## src/rtl/morse_tx_sequencer_pkg.sv

```systemverilog
// Shared Morse sequencer definitions: FSM states, special symbols, unit multiples
// and helpers that split a sentinel-encoded symbol into its element bits.
package morse_defs;

  typedef enum logic [2:0] {
    ST_IDLE,
    ST_LOAD,
    ST_ELEM_ON,
    ST_ELEM_GAP,
    ST_CHAR_GAP,
    ST_WORD_GAP,
    ST_FIN
  } state_e;

  localparam logic [4:0] SYM_END   = 5'b00000;
  localparam logic [4:0] SYM_SPACE = 5'b00001;

  localparam logic [2:0] DOT_U        = 3'd1;
  localparam logic [2:0] DASH_U       = 3'd3;
  localparam logic [2:0] ELEM_GAP_U   = 3'd1;
  localparam logic [2:0] CHAR_GAP_U   = 3'd3;
  localparam logic [2:0] WORD_EXTRA_U = 3'd4;

  localparam logic [3:0] MAX_SLOTS = 4'd12;

  // Sentinel position equals the number of elements that follow it.
  function automatic logic [2:0] sym_len(input logic [4:0] s);
    if (s[4]) return 3'd4;
    if (s[3]) return 3'd3;
    if (s[2]) return 3'd2;
    if (s[1]) return 3'd1;
    return 3'd0;
  endfunction

  // Element bits left-aligned so the next element is always bit 3.
  function automatic logic [3:0] sym_align(input logic [4:0] s);
    return s[3:0] << (3'd4 - sym_len(s));
  endfunction

endpackage

```

## src/rtl/morse_tx_sequencer_unit_timer.sv

```systemverilog
// Unit timer: counts units*UNIT_CYCLES clocks after a load and pulses expire_o
// in the last cycle of that interval.
module morse_unit_timer #(
  parameter int unsigned UNIT_CYCLES = 4,
  parameter int unsigned CNT_W       = 24
) (
  input  logic       clk,
  input  logic       reset_n,
  input  logic       load_i,
  input  logic [2:0] units_i,
  output logic       expire_o
);

  logic [CNT_W-1:0] cnt_q;
  logic             active_q;

  always_ff @(posedge clk) begin
    if (!reset_n) begin
      cnt_q    <= '0;
      active_q <= 1'b0;
    end else if (load_i) begin
      cnt_q    <= CNT_W'(units_i) * CNT_W'(UNIT_CYCLES) - CNT_W'(1);
      active_q <= 1'b1;
    end else if (active_q) begin
      if (cnt_q == '0) active_q <= 1'b0;
      else             cnt_q    <= cnt_q - CNT_W'(1);
    end
  end

  assign expire_o = active_q && (cnt_q == '0);

endmodule

```

## src/rtl/morse_tx_sequencer.sv

```systemverilog
// Morse transmit sequencer: walks the symbol mux select through 1..n_chars and
// keys morse_out with standard dot/dash/gap unit timing.
module morse_tx_sequencer
  import morse_defs::*;
#(
  parameter int unsigned UNIT_CYCLES = 4,
  parameter int unsigned CNT_W       = 24
) (
  input  logic       clk,
  input  logic       reset_n,
  input  logic       start,
  input  logic [3:0] n_chars,
  input  logic [4:0] simbolo,
  output logic [3:0] sel,
  output logic       morse_out,
  output logic       busy,
  output logic       done
);

  state_e     state_q;
  logic [3:0] sel_q;
  logic [3:0] n_q;
  logic [3:0] shreg_q;
  logic [2:0] elem_q;
  logic       morse_q;
  logic       busy_q;
  logic       done_q;

  logic       tmr_load;
  logic [2:0] tmr_units;
  logic       tmr_expire;
  logic [3:0] sym_bits;

  assign sym_bits = sym_align(simbolo);

  // Timer reload mirrors the FSM's entries into timed states, on the same edge.
  always_comb begin
    tmr_units = '0;
    case (state_q)
      ST_LOAD: begin
        if (simbolo == SYM_SPACE)    tmr_units = WORD_EXTRA_U;
        else if (simbolo != SYM_END) tmr_units = sym_bits[3] ? DASH_U : DOT_U;
      end
      ST_ELEM_ON: begin
        if (tmr_expire) tmr_units = (elem_q > 3'd1) ? ELEM_GAP_U : CHAR_GAP_U;
      end
      ST_ELEM_GAP: begin
        if (tmr_expire) tmr_units = shreg_q[3] ? DASH_U : DOT_U;
      end
      default: tmr_units = '0;
    endcase
    tmr_load = (tmr_units != '0);
  end

  morse_unit_timer #(
    .UNIT_CYCLES(UNIT_CYCLES),
    .CNT_W      (CNT_W)
  ) u_timer (
    .clk     (clk),
    .reset_n (reset_n),
    .load_i  (tmr_load),
    .units_i (tmr_units),
    .expire_o(tmr_expire)
  );

  always_ff @(posedge clk) begin
    if (!reset_n) begin
      state_q <= ST_IDLE;
      sel_q   <= '0;
      n_q     <= '0;
      shreg_q <= '0;
      elem_q  <= '0;
      morse_q <= 1'b0;
      busy_q  <= 1'b0;
      done_q  <= 1'b0;
    end else begin
      done_q <= 1'b0;
      case (state_q)
        ST_IDLE: begin
          if (start) begin
            if (n_chars == '0) begin
              state_q <= ST_FIN;
              done_q  <= 1'b1;
            end else begin
              n_q     <= (n_chars > MAX_SLOTS) ? MAX_SLOTS : n_chars;
              sel_q   <= 4'd1;
              busy_q  <= 1'b1;
              state_q <= ST_LOAD;
            end
          end
        end
        ST_LOAD: begin
          if (simbolo == SYM_END) begin
            state_q <= ST_FIN;
            done_q  <= 1'b1;
            busy_q  <= 1'b0;
            sel_q   <= '0;
          end else if (simbolo == SYM_SPACE) begin
            state_q <= ST_WORD_GAP;
          end else begin
            shreg_q <= sym_bits;
            elem_q  <= sym_len(simbolo);
            morse_q <= 1'b1;
            state_q <= ST_ELEM_ON;
          end
        end
        ST_ELEM_ON: begin
          if (tmr_expire) begin
            morse_q <= 1'b0;
            shreg_q <= shreg_q << 1;
            elem_q  <= elem_q - 3'd1;
            state_q <= (elem_q > 3'd1) ? ST_ELEM_GAP : ST_CHAR_GAP;
          end
        end
        ST_ELEM_GAP: begin
          if (tmr_expire) begin
            morse_q <= 1'b1;
            state_q <= ST_ELEM_ON;
          end
        end
        ST_CHAR_GAP, ST_WORD_GAP: begin
          if (tmr_expire) begin
            if (sel_q == n_q) begin
              state_q <= ST_FIN;
              done_q  <= 1'b1;
              busy_q  <= 1'b0;
              sel_q   <= '0;
            end else begin
              sel_q   <= sel_q + 4'd1;
              state_q <= ST_LOAD;
            end
          end
        end
        ST_FIN: begin
          state_q <= ST_IDLE;
        end
        default: state_q <= ST_IDLE;
      endcase
    end
  end

  assign sel       = sel_q;
  assign morse_out = morse_q;
  assign busy      = busy_q;
  assign done      = done_q;

endmodule
```

## config.mk

```make
export PLATFORM = ihp-sg13g2
export DESIGN_NAME = morse_tx_sequencer
export DESIGN_NICKNAME = d
export VERILOG_FILES = /design/src/rtl/morse_tx_sequencer_pkg.sv /design/src/rtl/morse_tx_sequencer_unit_timer.sv /design/src/rtl/morse_tx_sequencer.sv
export SDC_FILE = /design/constraint.sdc
export NUM_CORES = 1
export LEC_CHECK = 0
export ABC_AREA = 0
export BUFFER_PORTS_ARGS = -buffer_cell sg13g2_buf_2
export CAP_MARGIN = 15
export CELL_PAD_IN_SITES_DETAIL_PLACEMENT = 0
export CELL_PAD_IN_SITES_GLOBAL_PLACEMENT = 2
export CORE_AREA = 20 20 132 135
export CTS_BUF_LIST = sg13g2_buf_8
export DETAILED_ROUTE_END_ITERATION = 7
export DIE_AREA = 0 0 152 155
export PLACE_DENSITY_LB_ADDON = 0.1
export SYNTH_ARGS = -nofsm -noshare
export SYNTH_HDL_FRONTEND = slang
export SYNTH_HIERARCHICAL = 1
export SYNTH_SLANG_ARGS = --single-unit
```

## constraint.sdc

```tcl
create_clock -name clk -period 7.6 [get_ports clk]
set_input_delay 0.76 -clock clk [delete_from_list [all_inputs] [get_ports clk]]
set_output_delay 0.76 -clock clk [all_outputs]
set_load 0.01 [all_outputs]
```

-- Yosys cells after proc, flatten, opt, wreduce, memory -nomap -nowiden
Cells that the tools add are included.
- add/subtract/negate cells: 5
- order comparisons: 2
- reduce and logical (&&, ||, !) cells: 19
- mux-type cells: 100
- equality and inequality tests: 17
- shift-type cells: 1
- bitwise operators: 1
- operator list (kind ; count):
    $mux 3 ; 25
    $mux 24 ; 3
    $mux 1 ; 49
    $mux 4 ; 9
    $logic_not 24->1 ; 1
    $sub 24x1->24 const B ; 1
    $ne 2x2->1 const B ; 10
    $pmux 3 s5 ; 1
    $mux 2 ; 6
    $pmux 4 s3 ; 1
    $reduce_and 5->1 ; 2
    $pmux 1 s3 ; 3
    $pmux 3 s3 ; 1
    $reduce_bool 3->1 ; 3
    $pmux 4 s2 ; 1
    $reduce_and 4->1 ; 2
    $eq 3x2->1 const B ; 2
    $eq 3x3->1 const B ; 2
    $pmux 3 s2 ; 1
    $reduce_and 6->1 ; 1
    $sub 5x1->6 const B ; 1
    $eq 5x1->1 const B ; 1
    $logic_not 5->1 ; 1
    $reduce_bool 5->1 ; 1
    16 further kinds ; 17
- bits in registers: 46
- output and inout port bits: 7
- input bits: 12
- word-level logic and storage cells: 155

-- Logic depth before layout (Yosys ltp)
Gate-level depths: netlist (run 1).
- word-level depth: 30
- gate-level depth with buffers: 14
- mapped depth without buffers: 13

-- Modules after synthesis
Netlist (run 1), hierarchy kept.
- modules (own cells, without submodules) (module ; cells each ; seq. area each (sq um) ; area each (sq um) ; times used):
    morse_unit_timer ; 183 ; 1224.7 ; 2765.1 ; 1
    morse_tx_sequencer ; 182 ; 1028.8 ; 2621.7 ; 1

-- Worst setup path before layout (run 1)
Ideal clock, no wire load.
- kind: reg2reg
- from: register u_timer.cnt_q[0]
- to: register u_timer.cnt_q[6]
- required time: 7462 ps
- path buffers: 2
- data arrival time: 2349 ps
- setup slack: 5113 ps
- cell stages (with the launch flop): 15
- period minus slack after synthesis: 2487 ps
- setup time: 138 ps
- path through: dfrbpq_1 > nor4_2 > nand3_1 > nor3_1 > nand3b_1 > nor3_1 > nand2_1 > o21ai_1 > or2_1 > buf_1 > inv_1 > nor4_1 > buf_8 > o21ai_1 > a221oi_1
- cells in the longest elaborated chain, start to end: 7
- elaborated cells between the ends (all ways): 14
- classes of those cells: add/sub (2); eq/ne (1); mux (6); reduce/logical (5)
- RTL lines (element ; line ; source):
    from (decl) ; morse_tx_sequencer_unit_timer.sv:14 ; logic [CNT_W-1:0] cnt_q;
    from (signal assigned) ; morse_tx_sequencer_unit_timer.sv:22 ; cnt_q <= CNT_W'(units_i) * CNT_W'(UNIT_CYCLES) - CNT_W'(1);
    from (signal assigned) ; morse_tx_sequencer_unit_timer.sv:26 ; else cnt_q <= cnt_q - CNT_W'(1);
    $logic_not 24->1 (*) ; morse_tx_sequencer_unit_timer.sv:30 ; assign expire_o = active_q && (cnt_q == '0);
    $logic_and 1x1->1 (*) ; morse_tx_sequencer_unit_timer.sv:30 ;
    net tmr_expire ; morse_tx_sequencer.sv:31 ; logic tmr_expire;
    $mux 2, on equally long branches ; morse_tx_sequencer.sv:48, morse_tx_sequencer.sv:45 ;
    $pmux 3 s3 (*) ; morse_tx_sequencer.sv:39 ; case (state_q)
    net tmr_units[0] ; morse_tx_sequencer.sv:30 ; logic [2:0] tmr_units;
    $reduce_bool 3->1 (*) ; morse_tx_sequencer.sv:52 ; tmr_load = (tmr_units != '0);
    net tmr_load ; morse_tx_sequencer.sv:29 ; logic tmr_load;
    $ne 2x2->1 (no line) or $reduce_bool 2->1 (tied branches) ; -- ;
    $reduce_and 2->1 (no line) ; -- ;
The timed path passes the listed nets; every way through them passes the cells marked *. The select of a mux whose other input is x is not followed.
A chain may end at the register's enable or synchronous reset.

-- Final worst setup path (run 1)
- from: register u_timer.cnt_q[0]
- to: register u_timer.cnt_q[9]
The elaborated chain is that of the path after synthesis.

==> results of run 1 <==
==> critical path: stages, from the launching register on <==
cell	delay (ns)
dfrbpq_1	0.21
nor4_2	0.25
nand3_1	0.27
nor3_1	0.16
nand3b_1	0.15
nor3_1	0.35
nand2_1	0.14
o21ai_1	0.16
or2_1	0.17
inv_1	0.10
nor4_1	0.54
buf_1	0.26
or4_1	0.16
a22oi_1	0.08
nor2_1	0.07
==> through the flow <==
stage | hold slack, ns | utilization [%] | total power [mW] | worst slack, ns | cells
final | 0.2929 | 49.42 | 1.135 | 4.392 | 445
after global routing | 0.3066 | 49.42 | 1.211 | 4.023 | 445
after CTS | 0.2951 | 49.42 | 1.140 | 4.381 | 445
after detailed placement | 0.2846 | 47.60 | 0.9846 | 4.401 | 434
after global placement | 0.2836 | 47.60 | 0.9908 | 4.573 | 434
after floorplan | 0.2672 | - | 0.8753 | 5.113 | 409
==> power by group through the flow <==
stage,clock network [mW],logic (mW),registers (mW)
after floorplan,0,0.394,0.482
after global placement,0,0.500,0.491
after detailed placement,0,0.492,0.492
after CTS,0.157,0.494,0.489
after global routing,0.165,0.550,0.496
final,0.152,0.495,0.488
==> kinds of logic (layout without fill, tap and decap cells) <==
group | after synthesis | in the layout | synth area share, %
AND/OR/NAND/NOR | 174 | 174 | 30.89
multiplexers | 3 | 3 | 1.010
other | 2 | 46 | 0.2695
XOR/XNOR | 13 | 13 | 3.503
AO/OA/AOI/OAI | 94 | 94 | 17.14
flip-flops | 46 | 46 | 41.83
buffers and inverters | 33 | 69 | 5.356
==> cells in the final DEF, fill, tap and decap left out, types with 3 or more instances in the layout <==
cell and instances:
buf_8 9, or3_2 3, nor3_2 6, nand3b_1 6, nor4_2 3, nand2_1 34
xor2_1 8, inv_1 22, nor2b_1 7, buf_1 20, tiehi 46, a22oi_1 5
buf_2 18, nor3_1 21, or2_1 4, and3_1 3, a21o_1 5, nand4_1 5
a21oi_1 36, o21ai_1 40, xnor2_1 5, and2_1 8, nand2b_1 10, nor4_1 6
a221oi_1 8, nand3_1 21, mux2_1 3, or3_1 3, dfrbpq_1 46, nor2_1 25
==> worst max path at each step <==
stage	start	end	slack, ns	cells after the start
2_1_floorplan	u_timer/cnt_q[0]$_SDFFE_PN0P_	u_timer/cnt_q[6]$_SDFFE_PN0P_	5.11	14
3_3_place_gp	u_timer/cnt_q[0]$_SDFFE_PN0P_	u_timer/cnt_q[9]$_SDFFE_PN0P_	4.57	14
3_5_place_dp	u_timer/cnt_q[0]$_SDFFE_PN0P_	u_timer/cnt_q[9]$_SDFFE_PN0P_	4.40	14
4_1_cts	u_timer/cnt_q[0]$_SDFFE_PN0P_	u_timer/cnt_q[9]$_SDFFE_PN0P_	4.38	14
5_1_grt	u_timer/cnt_q[0]$_SDFFE_PN0P_	u_timer/cnt_q[9]$_SDFFE_PN0P_	4.02	14
6_report	u_timer/cnt_q[0]$_SDFFE_PN0P_	u_timer/cnt_q[9]$_SDFFE_PN0P_	4.39	14
==> flip-flops by register name, indices dropped and copies added, names as in the netlist <==
register          cells
sel                   4
u_timer/active_q      1
state_q               3
u_timer/cnt_q        24
shreg_q               4
busy                  1
elem_q                3
morse_out             1
n_q                   4
done                  1
==> area by class of cell <==
class	instances	area [um^2]	area share, %
inverter	20	108.9	1.797
multi-input combinational	284	2830	46.72
clock inverter	2	10.89	0.1797
timing repair buffer	38	308.4	5.091
tie	46	333.8	5.511
clock buffer	9	212.3	3.504
sequential	46	2253	37.20
==> synthesized netlist by cell type, types with 7 or more instances <==
| cell | count |
|---|---|
| nand2_1 | 34 |
| a221oi_1 | 8 |
| a21oi_1 | 36 |
| inv_1 | 20 |
| xor2_1 | 8 |
| and2_1 | 8 |
| nand3_1 | 21 |
| dfrbpq_1 | 46 |
| nor2_1 | 25 |
| nor3_1 | 21 |
| o21ai_1 | 40 |
| nor2b_1 | 7 |
| nand2b_1 | 10 |
==> layer usage <==
metal | wire length [um] | share of wire (%) | track usage, % | up-vias
Metal5 | 0 | 0 | 0 | -
Metal4 | 223 | 2.3 | 0 | 0
Metal3 | 4063 | 41 | 8.393 | 50
Metal2 | 5541 | 56 | 16.46 | 1167
Metal1 | - | - | - | 1442
==> results.txt, run 1 <==
- Distinct cell type count of the synthesized netlist: 38
- The worst path uses 42.20% of the clock period.
* Wire length per cell after detailed routing: 22.09 um
- Transition time at the pin with the least slew margin: 0.6237 ns
* Setup TNS: 0 ns
* Worst hold start: shreg_q[2]$_SDFFE_PN0P_
- Worst max-slew margin expressed relative to the limit: 75.13%
- Required @ worst endpoint: between 7 and 8 ns
* Horizontal die dimension: 152 um
* Clock buffer depth: 2
* Primary flip-flop cell chosen by synthesis mapping: dfrbpq_1
- Clock tree synthesis inserted a total of 9 buffers.
- Cell count after synthesis: 365
- Unrepaired setup endpoints after global routing: false
* Die height: 155 um
- Summed over all layers, the routed wires come to 9828 um.
- The number of global-route vias before repair was 2,676.
- Clock slew at reported path FFs: 0.03 ns
- Post-CTS timing repair inserted 0 buffers for setup.
* Starting DRT DRC Count: between 100 and 150
- After clock tree synthesis, the repair step resized 0 gates.
* I/O pin total: 19
* Number of vias after detailed routing: 2,659
- Total half-perimeter wirelength after legalization and detailed placement: 7649 um
- Number of remaining DRC errors: 0
- Static timing analysis puts the maximum clock frequency at 311.8 MHz.
* Run status: completed
* Crit-path max FO: 7
* Share of power burned in the clock network: 13.4%
- Global route overflow: 0
- Final critical-path required period: 3.208 ns
- Number of stages on the worst hold path: 2
* Number of buffer cells added on primary ports: 18
- Library cell used as clock root buffer: buf_8
- TritonCTS built the clock tree.
- Mean post-synth cell area: approximately 15 um^2
- Hold buffer count at CTS: 0
* Crit Reg-Reg Endpoint: u_timer/cnt_q[9]$_SDFFE_PN0P_
- The clock tree synthesis step divided the H-tree into 3 levels.
- The final layout contains approximately 460 nets.
* Number of diodes: 0
- Hold EP: shreg_q[2]$_SDFFE_PN0P_
- Largest vdd supply drop: 4.564 mV
* Setup crit start kind: flip-flop
- The congestion estimate from routability-driven global placement came to 0.4885.
- In this run the power spent charging and discharging nets is 415.2 uW.
* Cells taking the most area after synthesis: dfrbpq_1 (42%), o21ai_1 (6.7%), a21oi_1 (6.1%)
- Dividing the detail-routed via count by the number of cells gives 5.975.
* Core area: 12,260 um^2
- Fraction of post-synthesis cell area in the top cell type by area: 41.83%
- The first global-routing pass estimated about 16,000 um of wire.
* Number of well-tap cells placed: 0
* Leakage component of the power: just over 400 nW
- Final max-slew violation count: 0
* Share of layout cells above drive strength 1: 10.11%
- Net switching is 36.58% of the power.
- Dividing total power by cell area gives a power density of 187.4 nW/um^2.
- The number of max-fanout violations in the final report was 0.
- Internal Pwr Total: 719.5 uW
- The critical path in this run is classified as reg -> reg.
- The min-delay analysis places its worst path in the category reg -> reg.
- After synthesis the cells add up to 5387 um^2.
- Router iterations before antenna repair: 4
- Instance area at placement: between 5000 and 6000 um^2
* Worst skew pair latency: between 0.15 and 0.2 ns
* Post-synthesis sequential element count: 46
* Sequential fraction of the synthesis area: 41.83%
* Arrival @ worst endpoint: approximately 3.3 ns
* Largest net degree at the start of global routing: 9
- Sequential fraction of design power: 43.0%
- For this configuration, the core starts out at a cell density of 43.94%.
- For the worst flop-to-flop path, the logic depth is 14.
- Across the run, the number of max-cap violations was 0.
* Total Routing Usage GR: 5.947%
- Counting every sink on the clock net gives 46.
- The count of endpoints failing hold in the final timing report came to 0.
- The die covers 23,560 um^2.
- Crit. End Element: flip-flop
* Beginning of the worst register-to-register path: u_timer/cnt_q[0]$_SDFFE_PN0P_
- Compared with the post-synthesis result, the final layout area differs by 12.46%.
- Fillcell total: 740
- Summed over all instances, the cell type with the most area after synthesis is dfrbpq_1.
* Warnings, synthesis: 4
- Row Count: 29
* Setup slack on the worst flop-to-flop path: 4.39 ns
- In this run, the combinational gates consume 43.6% of the power.
- Post-route design area: 6058 um^2
* Worst setup skew after layout: between 0.004 and 0.005 ns
- The detail route stage leaves a number of antenna-violating nets equal to 0.
- Setup violations remaining at the end of the flow were counted as 0.
* Number of antenna violations at the first check in global routing: 0
Note: power is estimated with default switching activity, not from simulation.
==> run 2, diff against run 1 <==
Settings changed: CORE_AREA 20 20 132 135 to 20 20 136 139, DIE_AREA 0 0 152 155 to 0 0 156 159.
Clock period 7.6 ns to 3.15 ns, I/O delays scaled along.
==> run 2 against run 1 <==
  * Critical path depth down 1
  * First-iteration DRC count up 18%
  * Via count up 3.0%
  * Wire length up 2.5%
  * Clock power up 140%
  * Maximum frequency up 13%
  * Power up 140%
  * Critical endpoint is now u_timer/cnt_q[6]$_SDFFE_PN0P_
  * Highest routed layer unchanged
==> results.txt, run 2 (synthesized netlist as in run 1, its figures left out) <==
- Core area: 13,120 um^2 (+7.0%)
- Largest net degree at the start of global routing: 9 (unchanged)
* Beginning of the worst register-to-register path: u_timer/cnt_q[0]$_SDFFE_PN0P_
- The clock tree skew after final layout was 0.003789 ns (-0.0006241 ns).
- The top cell types in the final layout, fill and taps aside, are dfrbpq_1 (46), tiehi (46), o21ai_1 (40).
* Run status: completed
- The detailed-route wire length came to 10,070 um (+2.5%).
- The total global routing track utilization is 5.663% (-0.28 points).
- Crit-path max FO: 7 (unchanged)
- Min setup slack post-route: 0.3025 ns (-4.090 ns)
* Setup crit start kind: flip-flop
- The count of endpoints failing hold in the final timing report is 0 (unchanged).
* Router iterations before antenna repair: 4 (unchanged)
* Setup slack on the worst flop-to-flop path: 0.30 ns (-4.09 ns)
* Final critical-path required period: 2.847 ns (-0.3601 ns)
- Post-route design area: 6080 um^2 (+0.36%)
* Number of maximum-capacitance constraint violations: 0 (unchanged)
* Setup TNS: 0 ns (unchanged)
* Unrepaired setup endpoints after global routing: false
* Library cell used as clock root buffer: buf_8
- Final-layout worst hold slack: 0.2909 ns (-0.002012 ns)
- The post-route antenna net violation count came to 0 (unchanged).
- The final setup violation count is 0 (unchanged).
- Number of cells in the finished layout apart from fillers: 448 (+0.67%)
* Final nets: 460 (+0.66%)
- Inserted Clock Buffers: 9 (unchanged)
* Instance area at placement: 5857 um^2 (+0.37%)
- The final core utilization came to 46.35% (-3.1 points).
- The number of cells in the design after placement is 437 (+0.69%).
- The number of buffers inserted by hold repair at cts was 0 (unchanged).
* Maximum operating frequency: 351.2 MHz (+13%)
- The max-slew violation total from the final report was 0 (unchanged).
- Fillcell total: 839 (+13%)
- Number of global-route vias before repair: 2,755 (+3.0%)
- Clock slew at reported path FFs: 0.03 ns (about the same)
* Area growth from synthesis to layout: 12.87%
- The number of max-fanout violations in the final report came to 0 (unchanged).
- TritonCTS built the clock tree.
* Number of antenna violations at the first check in global routing: 0 (unchanged)
- Required @ worst endpoint: 3.18 ns (-4.47 ns)
- Worst max-slew margin expressed relative to the limit: 76.19% (+1.1 points)
- Starting DRT DRC Count: 141 (+18%)
- The number of I/O pins was 19 (unchanged).
- The maximum buffer depth of the clock tree was 2 (unchanged).
- Pwr Density: 454.2 nW/um^2 (+140%)
- The sum of overflow across all layers after global routing was 0 (unchanged).
- The endpoint identified for the worst register-to-register timing path is u_timer/cnt_q[6]$_SDFFE_PN0P_.
* Wire length per cell after detailed routing: 22.49 um (+1.8%)
- The tightest min-delay check is of the reg -> reg type.
* Number of buffer cells added on primary ports: 18 (unchanged)
- The actual slew at the worst max-slew pin was 0.5969 ns (-0.02674 ns).
* Part of the cycle the worst path needs: 90.40% (+48 points)
- Sinks on Clock Net: 46 (unchanged)
- Worst reg2reg path depth: 13 (-1)
- The width of the chip came to 156 um (+2.6%).
* Largest Register: u_timer/cnt_q
- Source of the critical timing path: u_timer/cnt_q[0]$_SDFFE_PN0P_
- The initial core utilization is 41.07% (-2.9 points).
- The clock insertion delay at the later pin of the skew report came to 0.18 ns (about the same).
- The post-cts gate resize count is 0 (unchanged).
* Number of post-CTS setup repair buffers: 0 (unchanged)
* Leakage component of the power: 454.5 nW (+11%)
* Number of diodes: 0 (unchanged)
- The critical path is of the reg -> reg type.
* Die Footprint: 24,800 um^2 (+5.3%)
- Vias per Instance: 6.114 (+2.3%)
* Crit. End Element: flip-flop
- The half-perimeter wire length after detailed placement is 7753 um (+1.4%).
* Share of layout cells above drive strength 1: 10.04% (-0.068 points)
- The peak ir drop on the vdd network is 5.147 mV (+13%).
- Number of well-tap cells placed: 0 (unchanged)
- Row Count: 30 (+3.4%)
* Arrival @ worst endpoint: 2.88 ns (-0.38 ns)
- The number of H-tree branching levels was 3 (unchanged).
- Wire length of the first global-routing pass: 16,160 um (+0.67%)
* Final weighted congestion of routability-driven global placement: 0.4839 (-0.94%)
- Number of vias after detailed routing: 2,739 (+3.0%)
* Die height: 159 um (+2.6%)
* Max FFs per register: 24 (unchanged)
- The most critical setup path has its endpoint at u_timer/cnt_q[6]$_SDFFE_PN0P_.
- The final total power is 2.761 mW (+140%).
* Worst slack at placement: 0.3011 ns (-4.100 ns)
- Number of remaining DRC errors: 0 (unchanged)
-- run 2: cell types whose count changed in the layout (fill, tap and decap cells not counted), sizes merged --
cell | before | now
buf | 47 | 50
-- run 2: area by class of cell --
class / instances / area, um^2 / share of cell area, %
timing repair buffer: 41 / 330.2 / 5.431
multi-input combinational: 284 / 2830 / 46.55
inverter: 20 / 108.9 / 1.791
tie: 46 / 333.8 / 5.491
clock inverter: 2 / 10.89 / 0.1791
sequential: 46 / 2253 / 37.06
clock buffer: 9 / 212.3 / 3.492
-- run 2: layer usage --
| layer | track usage [%] | vias to the layer above | part of all wire, % | routed length (um) |
|---|---|---|---|---|
| Metal1 | - | 1447 | - | - |
| Metal2 | 14.17 | 1237 | 54 | 5438 |
| Metal3 | 8.896 | 55 | 43 | 4332 |
| Metal4 | 0.1446 | 0 | 3.0 | 304 |
| Metal5 | 0 | - | 0 | 0 |
-- run 2: power breakdown --
part,internal [mW],switching (mW),total (mW)
Sequential,1.07,0.112,1.18
Combinational,0.459,0.756,1.22
Clock,0.212,0.152,0.364
Total,1.74,1.02,2.76
-- run 2: worst min-delay path by stage --
stage                                              from                            end  slack [ns]  depth (start not counted)
after CTS                       shreg_q[2]$_SDFFE_PN0P_        shreg_q[2]$_SDFFE_PN0P_        0.29                          2
after detailed placement        shreg_q[2]$_SDFFE_PN0P_        shreg_q[2]$_SDFFE_PN0P_        0.28                          2
final                           shreg_q[2]$_SDFFE_PN0P_        shreg_q[2]$_SDFFE_PN0P_        0.29                          2
after floorplan                 shreg_q[2]$_SDFFE_PN0P_        shreg_q[2]$_SDFFE_PN0P_        0.27                          2
after global placement    u_timer/cnt_q[8]$_SDFFE_PN0P_  u_timer/cnt_q[8]$_SDFFE_PN0P_        0.28                          2
after global routing            shreg_q[1]$_SDFFE_PN0P_        shreg_q[1]$_SDFFE_PN0P_        0.32                          2
-- run 2: critical path: stages, from the launching register on --
cell	delay, ns
dfrbpq_1	0.21
nor4_2	0.25
nand3_1	0.27
nor3_1	0.17
nand3b_1	0.16
nor3_1	0.17
nand2_1	0.11
o21ai_1	0.14
or2_1	0.17
inv_1	0.10
nor4_1	0.53
buf_1	0.22
o21ai_1	0.09
a221oi_1	0.13
==> run 3, diff against run 2 <==
Settings changed: CORE_AREA 20 20 136 139 to 20 20 146 149, DIE_AREA 0 0 156 159 to 0 0 166 169.
==> run 3 against run 2 <==
  * Flip-flop and latch count unchanged
  * Power up 0.11%
  * Cell count unchanged
  * Non-clock buffer count unchanged
  * Count of clock-buffer cells in the layout unchanged
  * Final area unchanged
  * Wire length up 6.1%
  * Die area up 13%
  * Register-to-register slack better by 0.11 ns
  * Clock power up 1%
  * Critical path depth up 1
  * Critical path type unchanged
  * Largest power group unchanged
==> results.txt, run 3 (synthesized netlist as in run 1, its figures left out) <==
- Hold buffer count at CTS: 0 (unchanged)
- Setup repair after global routing left no endpoint under its margin.
* Tightest Hold Check Type: reg -> reg
- Number of maximum-capacitance constraint violations: 0 (unchanged)
* Routed Metal2 length: 5799 um (+6.6%)
- Transition time at the pin with the least slew margin: 0.4470 ns (-0.1499 ns)
- Sequential fraction of design power: 42.6% (-0.2 points)
- The detailed-route wire length is 10,690 um (+6.1%).
- Row Count: 33 (+10%)
- The post-route setup TNS is 0 ns (unchanged).
- Final critical-path required period: 2.740 ns (-0.1076 ns)
- The total global routing track utilization was 5.407% (-0.26 points).
- Number of setup violations in the final report: 0 (unchanged)
- Number of remaining DRC errors: 0 (unchanged)
- Setup crit start kind: flip-flop
- The relative max-transition margin is 82.17% (+6.0 points).
* Core area: 15,690 um^2 (+20%)
- The first-pass GRT wire length was 17,550 um (+8.6%).
- The number of H-tree branching levels is 3 (unchanged).
* Internal Pwr Total: 1.740 mW (about the same)
- Worst slack at placement: 0.3981 ns (+0.09704 ns)
- The final net count came to 460 (unchanged).
* Crit-path max FO: 7 (unchanged)
- Starting DRT DRC Count: 132 (-6.4%)
- The initial core utilization came to 34.34% (-6.7 points).
- Number of post-CTS setup repair buffers: 0 (unchanged)
- Crit Path Class: reg -> reg
- The post-cts gate resize count is 0 (unchanged).
- The post-route antenna net violation count is 0 (unchanged).
- Routed signal wires occupy layers up through Metal4.
- Largest net degree at the start of global routing: 9 (unchanged)
* Worst skew pair latency: 0.18 ns (about the same)
* Final weighted congestion of routability-driven global placement: 0.4773 (-1.4%)
* Area growth from synthesis to layout: 12.87% (unchanged)
- Die Footprint: 28,050 um^2 (+13%)
* Net switching component of the power: 1.024 mW (+0.33%)
- The peak ir drop on the vdd network was 4.268 mV (-17%).
- Global route overflow: 0 (unchanged)
* Share of layout cells above drive strength 1: 10.04% (unchanged)
* Max FFs per register: 24 (unchanged)
- The highest attainable clock frequency is 365.0 MHz (+3.9%).
* Horizontal die dimension: 166 um (+6.4%)
* Worst setup skew after layout: 0.002835 ns (-0.0009538 ns)
* Largest Register: u_timer/cnt_q
- Clock slew at reported path FFs: 0.03 ns (about the same)
* Switching portion of total power: 37.04% (+0.081 points)
- Core utilization of the finished layout: 38.76% (-7.6 points)
- Number of well-tap cells placed: 0 (unchanged)
* Number of diodes: 0 (unchanged)
* Number of vias after detailed routing: 2,724 (-0.55%)
* Inserted Clock Buffers: 9 (unchanged)
- The max-slew violation total from the final report is 0 (unchanged).
- Most used cells in the layout excluding fill and tap cells: dfrbpq_1 (46), tiehi (46), o21ai_1 (40)
- The routed wire length per instance is 23.86 um (+6.1%).
- Number of global-route vias before repair: 2,888 (+4.8%)
* Leakage component of the power: 612.3 nW (+35%)
- TritonCTS built the clock tree.
- Number of buffer cells added on primary ports: 18 (unchanged)
* Required @ worst endpoint: 3.18 ns (about the same)
- The number of clock sinks is 46 (unchanged).
- Pins over their fanout limit: 0 (unchanged)
- Number of antenna violations at the first check in global routing: 0 (unchanged)
- The root buffer cell chosen for the clock tree is buf_8.
- The portion of the clock cycle consumed by the worst path in the final layout came to 86.98% (-3.4 points).
- I/O pin total: 19 (unchanged)
* Run status: completed
- The count of endpoints failing hold in the final timing report came to 0 (unchanged).
- The die boundary height is 169 um (+6.3%).
* Clock buffer depth: 2 (unchanged)
* Arrival @ worst endpoint: 2.77 ns (-0.11 ns)
- The half-perimeter wire length after detailed placement came to 8287 um (+6.9%).
* Pwr Density: 454.7 nW/um^2 (+0.11%)
- The Metal3 routed wirelength was 4552 um (+5.1%).
- The total iterations of the first detailed-routing run was 4 (unchanged).
* Min setup slack post-route: 0.4102 ns (+0.1076 ns)
* Routed wire length on Metal4: 337 um (+11%)
- The combinational share of power was 44.1% (about the same).
- Vias per Instance: 6.080 (-0.55%)
* Share of power burned in the clock network: 13.3% (about the same)
- Crit. End Element: flip-flop
[run 3: final cells by class]
cell class              instances  area [um^2]
fillers                      1050         9607
multi-input cells             284         2830
flip-flops and latches         46         2253
tie cells                      46        333.8
repair buffers                 41        330.2
clock buffers                   9        212.3
inverters                      20        108.9
clock inverters                 2        10.89
[run 3: power groups by stage]
stage | Clock (mW) | Sequential (mW) | Combinational, mW
2_1_floorplan | 0 | 1.16 | 0.950
3_3_place_gp | 0 | 1.18 | 1.24
3_5_place_dp | 0 | 1.19 | 1.21
4_1_cts | 0.385 | 1.18 | 1.22
5_1_grt | 0.408 | 1.19 | 1.37
6_report | 0.369 | 1.18 | 1.22
[run 3: metal layers]
layer / GRT usage, % / vias up
Metal1: - / 1447
Metal2: 14.20 / 1223
Metal3: 8.003 / 54
Metal4: 0.2609 / 0
Metal5: 0 / -
[run 3: critical path, cell delays in order (launching register included)]
cell,delay (ns)
dfrbpq_1,0.21
nor4_2,0.24
nand3_1,0.29
nor3_1,0.16
nand3b_1,0.17
nor3_1,0.16
nand2_1,0.10
o21ai_1,0.14
or2_1,0.17
inv_1,0.11
nor4_1,0.21
buf_1,0.21
buf_1,0.17
o21ai_1,0.10
a221oi_1,0.15
[run 3: final timing paths]
kind                                      start                       endpoint  slack, ns  cells past startpoint
setup reg to reg  u_timer/cnt_q[0]$_SDFFE_PN0P_  u_timer/cnt_q[6]$_SDFFE_PN0P_       0.41                     14
hold / removal          shreg_q[2]$_SDFFE_PN0P_        shreg_q[2]$_SDFFE_PN0P_       0.30                      2
setup / recovery  u_timer/cnt_q[0]$_SDFFE_PN0P_  u_timer/cnt_q[6]$_SDFFE_PN0P_       0.41                     14
hold reg to reg         shreg_q[2]$_SDFFE_PN0P_        shreg_q[2]$_SDFFE_PN0P_       0.30                      2
[run 3: metrics by stage]
stage	cells	power (mW)	hold slack (ns)	cell area, um^2
finish	448	2.765	0.2975	6080
global route	448	2.975	0.3086	6080
CTS	448	2.784	0.2975	6080
detailed placement	437	2.400	0.2939	5857
global placement	437	2.421	0.2820	5857
floorplan	409	2.112	0.2672	5706
